$ cat src/rtl/apb_event_pkg.sv
// Shared types and address helper for the event-to-APB write scheduler.
package apb_event_pkg;

  typedef enum logic [1:0] {
    IDLE   = 2'd0,
    SETUP  = 2'd1,
    ACCESS = 2'd2
  } state_t;

  localparam logic [31:0] DEF_BASE_ADDR   = 32'h0000_1000;
  localparam int          DEF_ADDR_STRIDE = 4;

  // Register address of event idx; callers truncate to their address width.
  function automatic logic [63:0] calc_addr(input logic [63:0] base,
                                            input logic [31:0] stride,
                                            input logic [31:0] idx);
    return base + ({32'd0, stride} * {32'd0, idx});
  endfunction

endpackage

$ cat src/rtl/rr_arbiter.sv
// Combinational round-robin arbiter: search starts at ptr and wraps modulo N.
module rr_arbiter #(
  parameter  int N  = 3,
  localparam int IW = (N > 1) ? $clog2(N) : 1
) (
  input  logic [N-1:0]  req,
  input  logic [IW-1:0] ptr,
  output logic [N-1:0]  grant,
  output logic [IW-1:0] grant_idx,
  output logic          any
);

  int j;

  always_comb begin
    grant     = '0;
    grant_idx = '0;
    any       = 1'b0;
    j         = 0;
    for (int i = 0; i < N; i++) begin
      j = int'(ptr) + i;
      if (j >= N) j = j - N;
      if (!any && req[j]) begin
        any       = 1'b1;
        grant[j]  = 1'b1;
        grant_idx = IW'(j);
      end
    end
  end

endmodule

$ cat src/rtl/apb_event_sched.sv
// Event-to-APB write scheduler: counts event rises, arbitrates round-robin, issues one APB write per grant.
// Optional ACCESS watchdog compiled in with `define APB_EVENT_TIMEOUT_EN.
module apb_event_sched
  import apb_event_pkg::*;
#(
  parameter int                NUM_EV      = 3,
  parameter int                ADDR_W      = 32,
  parameter int                DATA_W      = 32,
  parameter int                CNT_W       = 8,
  parameter logic [ADDR_W-1:0] BASE_ADDR   = ADDR_W'(DEF_BASE_ADDR),
  parameter int                ADDR_STRIDE = DEF_ADDR_STRIDE,
  parameter int                TIMEOUT_CYC = 16
) (
  input  logic              clk,
  input  logic              reset,
  input  logic [NUM_EV-1:0] event_i,
  output logic              apb_psel_o,
  output logic              apb_penable_o,
  output logic [ADDR_W-1:0] apb_paddr_o,
  output logic              apb_pwrite_o,
  output logic [DATA_W-1:0] apb_pwdata_o,
  input  logic              apb_pready_i,
  output logic [NUM_EV-1:0] pending_o,
  output logic [NUM_EV-1:0] overflow_o,
  output logic              timeout_o,
  output state_t            dbg_state
);

  localparam int IW = (NUM_EV > 1) ? $clog2(NUM_EV) : 1;
  localparam logic [CNT_W-1:0] CNT_MAX = '1;

  state_t                         state_q;
  logic                           psel_q, penable_q;
  logic [ADDR_W-1:0]              paddr_q;
  logic [DATA_W-1:0]              pwdata_q;
  logic [IW-1:0]                  ptr_q;
  logic [NUM_EV-1:0]              prev_q, rise, ovf_q, ovf_d;
  logic [NUM_EV-1:0][CNT_W-1:0]   cnt_q, cnt_d;
  logic [CNT_W-1:0]               base;
  logic [NUM_EV-1:0]              arb_grant_unused;
  logic [IW-1:0]                  grant_idx;
  logic                           any, grant_fire;

  assign rise = event_i & ~prev_q;

  always_comb begin
    pending_o = '0;
    for (int i = 0; i < NUM_EV; i++) pending_o[i] = |cnt_q[i];
  end

  rr_arbiter #(.N(NUM_EV)) u_arb (
    .req       (pending_o),
    .ptr       (ptr_q),
    .grant     (arb_grant_unused),
    .grant_idx (grant_idx),
    .any       (any)
  );

  // A completing ACCESS re-arbitrates in the same cycle so writes run back-to-back.
  assign grant_fire = any && ((state_q == IDLE) || ((state_q == ACCESS) && apb_pready_i));

`ifdef APB_EVENT_TIMEOUT_EN
  localparam int TW = $clog2(TIMEOUT_CYC + 1);
  logic [TW-1:0]  timer_q;
  logic [IW-1:0]  idx_q;
  logic           tmo_q, timeout_fire;
  logic [CNT_W:0] sum;

  assign timeout_fire = (state_q == ACCESS) && !apb_pready_i && (timer_q == TW'(TIMEOUT_CYC - 1));
  assign timeout_o    = tmo_q;
`else
  logic [31:0] unused_tmo;
  assign unused_tmo = 32'(TIMEOUT_CYC);
  assign timeout_o  = 1'b0;
`endif

  // Counter update: clear on grant (or restore on abort), then apply this cycle's rise.
  always_comb begin
    cnt_d = cnt_q;
    ovf_d = ovf_q;
    base  = '0;
`ifdef APB_EVENT_TIMEOUT_EN
    sum   = '0;
`endif
    for (int i = 0; i < NUM_EV; i++) begin
      base = cnt_q[i];
      if (grant_fire && (grant_idx == IW'(i))) base = '0;
`ifdef APB_EVENT_TIMEOUT_EN
      if (timeout_fire && (idx_q == IW'(i))) begin
        sum  = {1'b0, cnt_q[i]} + {1'b0, pwdata_q[CNT_W-1:0]};
        base = sum[CNT_W] ? CNT_MAX : sum[CNT_W-1:0];
      end
`endif
      cnt_d[i] = base;
      if (rise[i]) begin
        if (base == CNT_MAX) ovf_d[i] = 1'b1;
        else                 cnt_d[i] = base + CNT_W'(1);
      end
    end
  end

  always_ff @(posedge clk) begin
    if (reset) begin
      prev_q <= '0;
      cnt_q  <= '0;
      ovf_q  <= '0;
    end else begin
      prev_q <= event_i;
      cnt_q  <= cnt_d;
      ovf_q  <= ovf_d;
    end
  end

  always_ff @(posedge clk) begin
    if (reset) begin
      state_q   <= IDLE;
      psel_q    <= 1'b0;
      penable_q <= 1'b0;
      paddr_q   <= '0;
      pwdata_q  <= '0;
      ptr_q     <= '0;
`ifdef APB_EVENT_TIMEOUT_EN
      timer_q   <= '0;
      idx_q     <= '0;
      tmo_q     <= 1'b0;
`endif
    end else if (grant_fire) begin
      state_q   <= SETUP;
      psel_q    <= 1'b1;
      penable_q <= 1'b0;
      paddr_q   <= ADDR_W'(calc_addr(64'(BASE_ADDR), 32'(ADDR_STRIDE), 32'(grant_idx)));
      pwdata_q  <= DATA_W'(cnt_q[grant_idx]);
      ptr_q     <= (grant_idx == IW'(NUM_EV - 1)) ? '0 : grant_idx + IW'(1);
`ifdef APB_EVENT_TIMEOUT_EN
      idx_q     <= grant_idx;
`endif
    end else begin
      case (state_q)
        IDLE: begin
        end
        SETUP: begin
          state_q   <= ACCESS;
          penable_q <= 1'b1;
`ifdef APB_EVENT_TIMEOUT_EN
          timer_q   <= '0;
`endif
        end
        ACCESS: begin
          if (apb_pready_i) begin
            state_q   <= IDLE;
            psel_q    <= 1'b0;
            penable_q <= 1'b0;
          end
`ifdef APB_EVENT_TIMEOUT_EN
          else if (timeout_fire) begin
            state_q   <= IDLE;
            psel_q    <= 1'b0;
            penable_q <= 1'b0;
            tmo_q     <= 1'b1;
          end else begin
            timer_q   <= timer_q + TW'(1);
          end
`endif
        end
        default: state_q <= IDLE;
      endcase
    end
  end

  assign apb_psel_o    = psel_q;
  assign apb_penable_o = penable_q;
  assign apb_paddr_o   = paddr_q;
  assign apb_pwrite_o  = psel_q;
  assign apb_pwdata_o  = pwdata_q;
  assign overflow_o    = ovf_q;
  assign dbg_state     = state_q;

endmodule

$ cat config.mk
export PLATFORM = asap7
export DESIGN_NAME = apb_event_sched
export DESIGN_NICKNAME = d
export VERILOG_FILES = /design/src/rtl/apb_event_pkg.sv /design/src/rtl/rr_arbiter.sv /design/src/rtl/apb_event_sched.sv
export SDC_FILE = /design/constraint.sdc
export NUM_CORES = 1
export LEC_CHECK = 0
export ABC_CLOCK_PERIOD_IN_PS = 370
export BUFFER_PORTS_ARGS = -buffer_cell BUFx2_ASAP7_75t_R
export CAP_MARGIN = 10
export CORE_AREA = 0.8 0.8 9.5 9.7
export CORNER = TC
export CTS_CLUSTER_SIZE = 20
export DETAILED_ROUTE_END_ITERATION = 10
export DIE_AREA = 0 0 10.3 10.5
export GPL_TIMING_DRIVEN = 0
export PLACE_DENSITY = 0.8
export SYNTH_ARGS = -nofsm -noshare
export SYNTH_HDL_FRONTEND = slang
export SYNTH_SLANG_ARGS = --single-unit
$ cat constraint.sdc
# times in ps, capacitances in fF
create_clock -name clk -period 370 [get_ports clk]
set_input_delay 37 -clock clk [delete_from_list [all_inputs] [get_ports clk]]
set_output_delay 37 -clock clk [all_outputs]
set_load 2 [all_outputs]
======== After elaboration in Yosys (flattened, before gate mapping) ========
Index checks and enable logic that the tools add are counted.
storage, ports and cells
  flip-flop bits (word level) ............. 76
  input port bits ......................... 6
  output and inout bits ................... 76
cells by class
  add/sub/neg operators ................... 10
  order comparisons ....................... 7
  equality and inequality tests ........... 10
  multiplexer cells ....................... 37
  bitwise gates (word level) .............. 3
  reductions and logical operators ........ 26
operators with widths
  kind                                                                                   number
  32-bit by 4-bit less-than comparator with 1-bit output (second input constant)         3
  32-bit 2-to-1 mux                                                                      3
  8-bit 2-to-1 mux                                                                       10
  32-bit by 3-bit greater-or-equal comparator with 1-bit output (second input constant)  2
  32-bit by 3-bit subtractor with 32-bit output (second input constant)                  2
  8-bit by 1-bit adder with 8-bit output (second input constant)                         3
  8-bit == test (second input constant)                                                  3
  8-bit OR reduction                                                                     3
  8-bit binary-select mux with 2-bit select                                              1
  13-bit by 4-bit adder with 14-bit output (first input constant)                        1
  2-bit AND reduction                                                                    7
  1-bit 2-to-1 mux                                                                       13
  2-bit 2-to-1 mux                                                                       5
  1-bit logical AND                                                                      7
  1-bit binary-select mux with 2-bit select                                              3
  2-bit case mux with 3 select lines                                                     1
  2-bit nonzero test                                                                     3
  2-bit by 1-bit == test with 1-bit output (second input constant)                       2
  2-bit == test (second input constant)                                                  2
  2-bit logical NOT                                                                      2
  2-bit inequality test (second input constant)                                          2
  2-bit by 1-bit adder with 3-bit output (second input constant)                         1
  2-bit by 2-bit adder with 3-bit output (second input constant)                         1
  3-bit bitwise AND                                                                      1
  11 further kinds                                                                       12

======== Depth between registers and ports, before layout ========
Gate-level depths: netlist (run 1).
  depth after elaboration ................. 18
  mapped depth ............................ 8
  depth with buffers taken out ............ 6

======== By module ========
From an unflattened synthesis (run 1), not the netlist that was laid out.
unflattened totals
  cells, all modules ...................... 369
  area total of the unflattened synthesis .. 42.544 µm²
by module, submodules not included
  module           instances  cells each  area each (µm²)  sequential area each (µm²)
  apb_event_sched  1          354         41.086           13.705
  rr_arbiter       1          15          1.458            0.000

======== Least setup slack after synthesis (run 1) ========
Ideal clock, no wire load.
  path kind ............................... reg2reg
  start ................................... register cnt_q[20] (netlist name)
  end ..................................... register pwdata_q[7], in the netlist apb_pwdata_o[7]
  library setup time ...................... 21.1 ps
  arrival ................................. 269.2 ps
  required time ........................... 348.9 ps
  path slack .............................. 79.6 ps
  stages on the path, launching flop included .. 9
  buffers on the path ..................... 2
  period minus slack after synthesis ...... 290.4 ps
  cell sequence ........................... DFFHQNx1 > BUFx6f > AND4x2 > AO211x2 > AND4x2 > BUFx3 > NOR2x1 > AO21x1 > OAI22x1
between the ends
  longest elaborated chain between the ends .. 13
  elaborated cells on any way between the ends .. 23
  those cells by class .................... mux (17); reduce/logical (6)
ends and longest elaborated chain
  item                                                 RTL line                text
  start: declaration                                   apb_event_sched.sv:38   logic [NUM_EV-1:0][CNT_W-1:0] cnt_q, cnt_d;
  start signal: assignment                             apb_event_sched.sv:109  cnt_q <= cnt_d;
  8-bit OR reduction (*)                               apb_event_sched.sv:48   for (int i = 0; i < NUM_EV; i++) pending_o[i] = |cnt_q[i];
  1-bit binary-select mux with 2-bit select            rr_arbiter.sv:23        if (!any && req[j]) begin
  1-bit 2-to-1 mux (not written as such) (2 in a row)  rr_arbiter.sv:23
  1-bit 2-to-1 mux                                     rr_arbiter.sv:23
  1-bit logical NOT                                    rr_arbiter.sv:23
  1-bit logical AND                                    rr_arbiter.sv:23
  1-bit 2-to-1 mux                                     rr_arbiter.sv:23
  1-bit logical NOT                                    rr_arbiter.sv:23
  1-bit logical AND                                    rr_arbiter.sv:23
  2-bit 2-to-1 mux                                     rr_arbiter.sv:23
  8-bit binary-select mux with 2-bit select            apb_event_sched.sv:132  pwdata_q <= DATA_W'(cnt_q[grant_idx]);
  8-bit 2-to-1 mux (not written as such)               apb_event_sched.sv:132
  end signal: assignment                               apb_event_sched.sv:132
  end: declaration                                     apb_event_sched.sv:35   logic [DATA_W-1:0] pwdata_q;
Mark *: on every way between the ends. The rest lies on a longest branch, timed or not. The select of a mux whose other input is x is not followed.
A chain may end at the register's enable or synchronous reset.

======== Worst setup path after layout (run 1) ========
  start ................................... register cnt_q[2] (netlist name)
  end ..................................... register pwdata_q[3], in the netlist apb_pwdata_o[3]
Same word-level chain as after synthesis.

==> impl_metrics.ini, run 1 <==
[finish]
syn2layout_area_growth_pct = 17.6
layout_commonest_cell = BUFx2
drive_gt1_share_pct = 41.0
utilization_pct = 62.0
n_antenna_cell = 0
design_area_sq_um = 46.3
mostFrequentLayoutCells = BUFx2, TIELOx1, DFFHQNx1
finalNonFillerCells = 484
fin_nets = 426

[drt]
drcViolationCount = 0
drt_wl_total_um = 694
num_vias = 2858
route.detailed.wl_per_inst_um = 1.43
drtPass1Iterations = 4
avgViaCountPerCell = 5.90
ant_nets = 0
dr.first_iter.drc_count = 60

[die]
chipWidth_um = 10.3
fp.dieH_um = 10.5
fp-row-count = 32
io_pins = 82
start_util_pct = 52.7
core-area_sq_um = 74.6
fp.dieArea_sq_um = 108

[cts]
tritoncts = done
clock_latency_ps = 57
hold_buffers = 3
root_buffer = BUFx2
cts_buffers = 5
clock-sinks = 46
cts_buffer_depth = 2
post-cts-setup-buffer-count = 0
cts.htree.levels = 2
path_clk_slew_ps = 40
cts_resized = 0

[timing]
max_slew_margin_pct = 69.7
slew_viol_final = 0
fin_crit_ps = 317
worst_pin_slew_ps = 97.0
fin_skew_ps = 6.87
setup_viol = 0
hold_viol_final = 0
finalCritPeriodShare_pct = 85.7
rsz0062_at_grt = no
fmax_mhz = 3150
holdWs_ps = 12.4
fin_tns_setup_ps = 0

[global_routing]
grt_usage_pct = 7.83
gr-total-overflow = 0
grt_max_degree = 14
grt_pass1_vias = 2686
grt_pass1_wl_um = 1130

[setup_path]
cp.required_ps = 410
critPathLaunchType = register
critPathMaxFanout = 10
critPathCaptureType = register
arrival_ps = 357
path_class = register to register

[synth]
ys.flop_type = DFFHQNx1
synth.top_cell.area_share_pct = 34.1
synthDistinctLibCells = 37
synthArstFlopShare_pct = 0
ys_warn_count = 1
synth_top_cell_by_area = DFFHQNx1
synth.area.top_cells = DFFHQNx1, BUFx2, INVx1, AND2x2, OR3x1
synth-seq-cells = 46
avgSynthCellArea_sq_um = 0.119
netlist_instances = 330
mappedNetlistArea_sq_um = 39.4
ys_seq_area_share_pct = 34.1

[placed_design]
gp_congestion = 0.580
io_buffer_count = 27
dp.final_hpwl_um = 548
post-place-cells = 474
dpl-instance-area_sq_um = 45.5

[pwr]
irDropWorstVdd_mv = 2.09
p_leak_uw = 0.0433
p_per_area_mw_per_mm2 = 7590

[worst_hold_path]
hold_path_class = input pin to register

[run_status]
status = complete, no violations

[job]
cap_violations = 0
==> synth_stat cells (all sizes together) (3+ instances only) <==
cell type / n
AND2: 17
AND3: 12
AND4: 11
AO21: 14
AO221: 3
AOI21: 3
AOI211: 4
BUF: 69
DFFHQN: 46
INV: 38
NAND2: 17
NOR2: 10
OA21: 10
OA211: 6
OA22: 8
OAI21: 5
OAI22: 8
OR2: 5
OR3: 16
OR4: 11
OR5: 4
XNOR2: 4
XOR2: 4
==> metal layers <==
metal  track usage, %  vias to the layer above  wire, um
M3               17.0                      166       345
M2               15.6                     1441       261
M7                  0                        -         0
M5               2.60                        0        34
M6                  0                        0         0
M4               2.68                       60        53
M1                  -                     1191         -
==> logic make-up (layout without fill, tap and decap cells) <==
logic type	Yosys count	in the layout	synth area share [%]
AOI/OAI and AO/OA	64	64	19.9
xor gates and xnor gates	8	8	3.26
buffers and inverters	107	144	17.4
DFF	46	46	34.1
other	1	54	0.111
and+or+nand+nor	104	104	25.3
==> critical path, stage by stage (launching register included) <==
cell	delay [ps]
DFFHQNx1	82
AND4x1	55
NAND2x1	26
OR3x1	36
AND2x2	28
BUFx3	30
OA22x2	31
OAI22x1	12
==> state kept, by name (all words and copies together), names as in the netlist <==
name,flops
cnt_q,24
apb_pwdata_o,8
overflow_o,3
prev_q,3
apb_paddr_o,2
dbg_state,2
ptr_q,2
apb_penable_o,1
apb_psel_o,1
==> power breakdown <==
group	leakage, uW	switching [uW]	internal [uW]
clock	0.000554	45.8	19.9
sequential	0.0102	7.51	161
combinational	0.0326	64.3	53.0
total	0.0433	118	234
==> layout make-up <==
| type | count | area (sq um) |
|---|---|---|
| flip-flops and latches | 46 | 13.4 |
| inverters | 38 | 1.66 |
| well taps | 64 | 1.87 |
| repair buffers | 30 | 2.19 |
| fillers | 441 | 28.4 |
| clock buffers | 6 | 0.481 |
| clock inverters | 1 | 0.0729 |
| multi-input cells | 176 | 19.1 |
| plain buffers | 69 | 5.18 |
| tie cells | 54 | 2.36 |
==> stage by stage <==
stage	setup slack (ps)	power (uW)
global placement	64.8	290
CTS	57.6	352
floorplan	79.6	271
global route	45.6	363
finish	53.0	351
detailed placement	63.5	291
==> path summary, 6_finish.rpt <==
| check | slack [ps] | end | start | depth (start not counted) |
|---|---|---|---|---|
| worst min-delay path | 12 | prev_q[0] | event_i[0] | 3 |
| worst max-delay path | 53 | apb_pwdata_o[3] | cnt_q[2] | 7 |
| worst min register to register | 52 | overflow_o[0] | overflow_o[0] | 1 |
| worst max register to register | 53 | apb_pwdata_o[3] | cnt_q[2] | 7 |
(Power assumes the default switching activity.)
==> run 2, diff against run 1 <==
--- a/config.mk
+++ b/config.mk
@@ -5,16 +5,17 @@
 export SDC_FILE = /design/constraint.sdc
 export NUM_CORES = 1
 export LEC_CHECK = 0
-export ABC_CLOCK_PERIOD_IN_PS = 370
+export ABC_CLOCK_PERIOD_IN_PS = 254
 export BUFFER_PORTS_ARGS = -buffer_cell BUFx2_ASAP7_75t_R
 export CAP_MARGIN = 10
-export CORE_AREA = 0.8 0.8 9.5 9.7
+export CORE_AREA = 0.8 0.8 9.9 10.1
 export CORNER = TC
 export CTS_CLUSTER_SIZE = 20
 export DETAILED_ROUTE_END_ITERATION = 10
-export DIE_AREA = 0 0 10.3 10.5
+export DIE_AREA = 0 0 10.7 10.9
 export GPL_TIMING_DRIVEN = 0
-export PLACE_DENSITY = 0.8
+export PLACE_DENSITY = 0.77
+export SETUP_SLACK_MARGIN = 2.0
 export SYNTH_ARGS = -nofsm -noshare
 export SYNTH_HDL_FRONTEND = slang
 export SYNTH_SLANG_ARGS = --single-unit
==> constraint.sdc (replaced) <==
# times in ps, capacitances in fF
create_clock -name clk -period 254 [get_ports clk]
set_input_delay 25.4 -clock clk [delete_from_list [all_inputs] [get_ports clk]]
set_output_delay 25.4 -clock clk [all_outputs]
set_load 2 [all_outputs]
==> impl_metrics.ini, run 2 (synthesis results as in run 1) <==
[global_routing]
grt_pass1_wl_um = 1320
grt_max_degree = 17
gr-total-overflow = 0
grt_pass1_vias = 3002
grt_usage_pct = 8.71

[drt]
dr.first_iter.drc_count = 100
wl_m4_um = 80
ant_nets = 0
dr_wl_m3_um = 427
route.detailed.wl_per_inst_um = 1.51
m2_length_um = 286
drtPass1Iterations = 4
drt_wl_total_um = 830
avgViaCountPerCell = 5.74
drcViolationCount = 0
num_vias = 3147

[setup_path]
crit_top_cell = AND4x2
critPathCaptureType = register
critPathLaunchType = register
cp.required_ps = 297
critPathMaxFanout = 6
cp_slowest_stage_delay_ps = 68
cp_slowest_cell = DFFHQNx1
crit_family = simple AND/OR/NAND/NOR gates
path_buf_inv = 1
path_class = register to register
path_cells = AND4x2 -> AO211x2 -> AND4x2 -> BUFx6f -> NOR2x1 -> AO21x1 -> OAI22x1
arrival_ps = 338

[die]
chipWidth_um = 10.7
io_pins = 82
fp.dieH_um = 10.9
core-area_sq_um = 83.3
start_util_pct = 47.3
fp-row-count = 34
fp.dieArea_sq_um = 117

[timing]
rsz0062_at_grt = yes
fin_tns_setup_ps = -809
setup_viol = 41
setup_slack_ps = -40.7
finalCritPeriodShare_pct = 116
fin_skew_ps = 5.97
fin_crit_ps = 295
slew_viol_final = 0
worst_pin_slew_ps = 81.2
fmax_mhz = 3390
hold_viol_final = 0
holdWs_ps = 11.3
max_slew_margin_pct = 74.6

[finish]
syn2layout_area_growth_pct = 35.4
mostFrequentLayoutCells = BUFx2, TIELOx1, BUFx3
n_antenna_cell = 0
largest_register_ffs = 24
fin_nets = 485
layout_commonest_cell = BUFx2
largest-register = cnt_q
n_fill_cell = 434
drive_gt1_share_pct = 51.0

[cts]
tritoncts = done
cts_buffer_depth = 2
cts.htree.levels = 2
clock-sinks = 46
root_buffer = BUFx2
path_clk_slew_ps = 49
cts_buffers = 5
clock_latency_ps = 59

[pwr]
p_per_area_mw_per_mm2 = 11500
p_leak_uw = 0.0567
power_uw = 614
irDropWorstVdd_mv = 3.61

[placed_design]
io_buffer_count = 27
dp.final_hpwl_um = 560
gp_congestion = 0.545

[run_status]
status = complete, but fails checks
failed_checks = setup timing

[worst_hold_path]
hold_path_class = input pin to register

[job]
cap_violations = 0
-- run 2: layout make-up --
type	count	area (sq um)	share of cell area [%]
Timing Repair Buffer	92	8.02	15.0
Tie cell	54	2.36	4.43
Tap cell	68	1.98	3.72
Clock inverter	2	0.219	0.410
Inverter	38	1.68	3.15
Clock buffer	6	0.802	1.50
Buffer	66	5.18	9.71
Sequential cell	46	13.5	25.3
Multi-Input combinational cell	176	19.6	36.8
-- run 2: worst min-delay path: cells and delay by family --
family	cells	cell delay (ps)
buf+inv	2	50
compound gates	1	15
-- run 2: stage by stage --
stage / area, sq um / setup slack, ps / util, % / cells
finish: 53.3 / -40.7 / 64.0 / 548
global route: 53.3 / -43.5 / 64.0 / 548
CTS: 51.8 / -42.5 / 62.2 / 537
detailed placement: 46.0 / -50.8 / 55.2 / 478
global placement: 46.0 / -50.9 / 55.2 / 478
floorplan: 42.0 / -29.3 / - / 383
-- run 2: power by group --
part	switching, uW	internal, uW	total [uW]
registers	8.27	234	242
clock network	80.6	64.8	145
logic	110	116	226
-- run 2: final timing paths --
| kind | start | to | slack, ps | cells after the start |
|---|---|---|---|---|
| setup / recovery | cnt_q[19] | apb_pwdata_o[7] | -41 | 7 |
| hold / removal | reset | cnt_q[7] | 11 | 3 |
| setup reg to reg | cnt_q[19] | apb_pwdata_o[7] | -41 | 7 |
| hold reg to reg | overflow_o[0] | overflow_o[0] | 53 | 1 |
-- run 2: repair_timing --
item / in CTS / in global routing
gates cloned: 2 / 0
hold buffers: 5 / 2
resized for setup: 13 / 15
pin swaps: 26 / 19
hold endpoints to repair: 4 / 2
setup buffers: 44 / 14
endpoints found under the setup margin: 44 / 44
-- run 2: metal layers --
metal | share of wire, % | global-route usage (%)
M7 | 0 | 0
M6 | 0 | 0
M5 | 4.2 | 3.00
M4 | 9.6 | 2.94
M3 | 51 | 18.4
M2 | 34 | 17.8
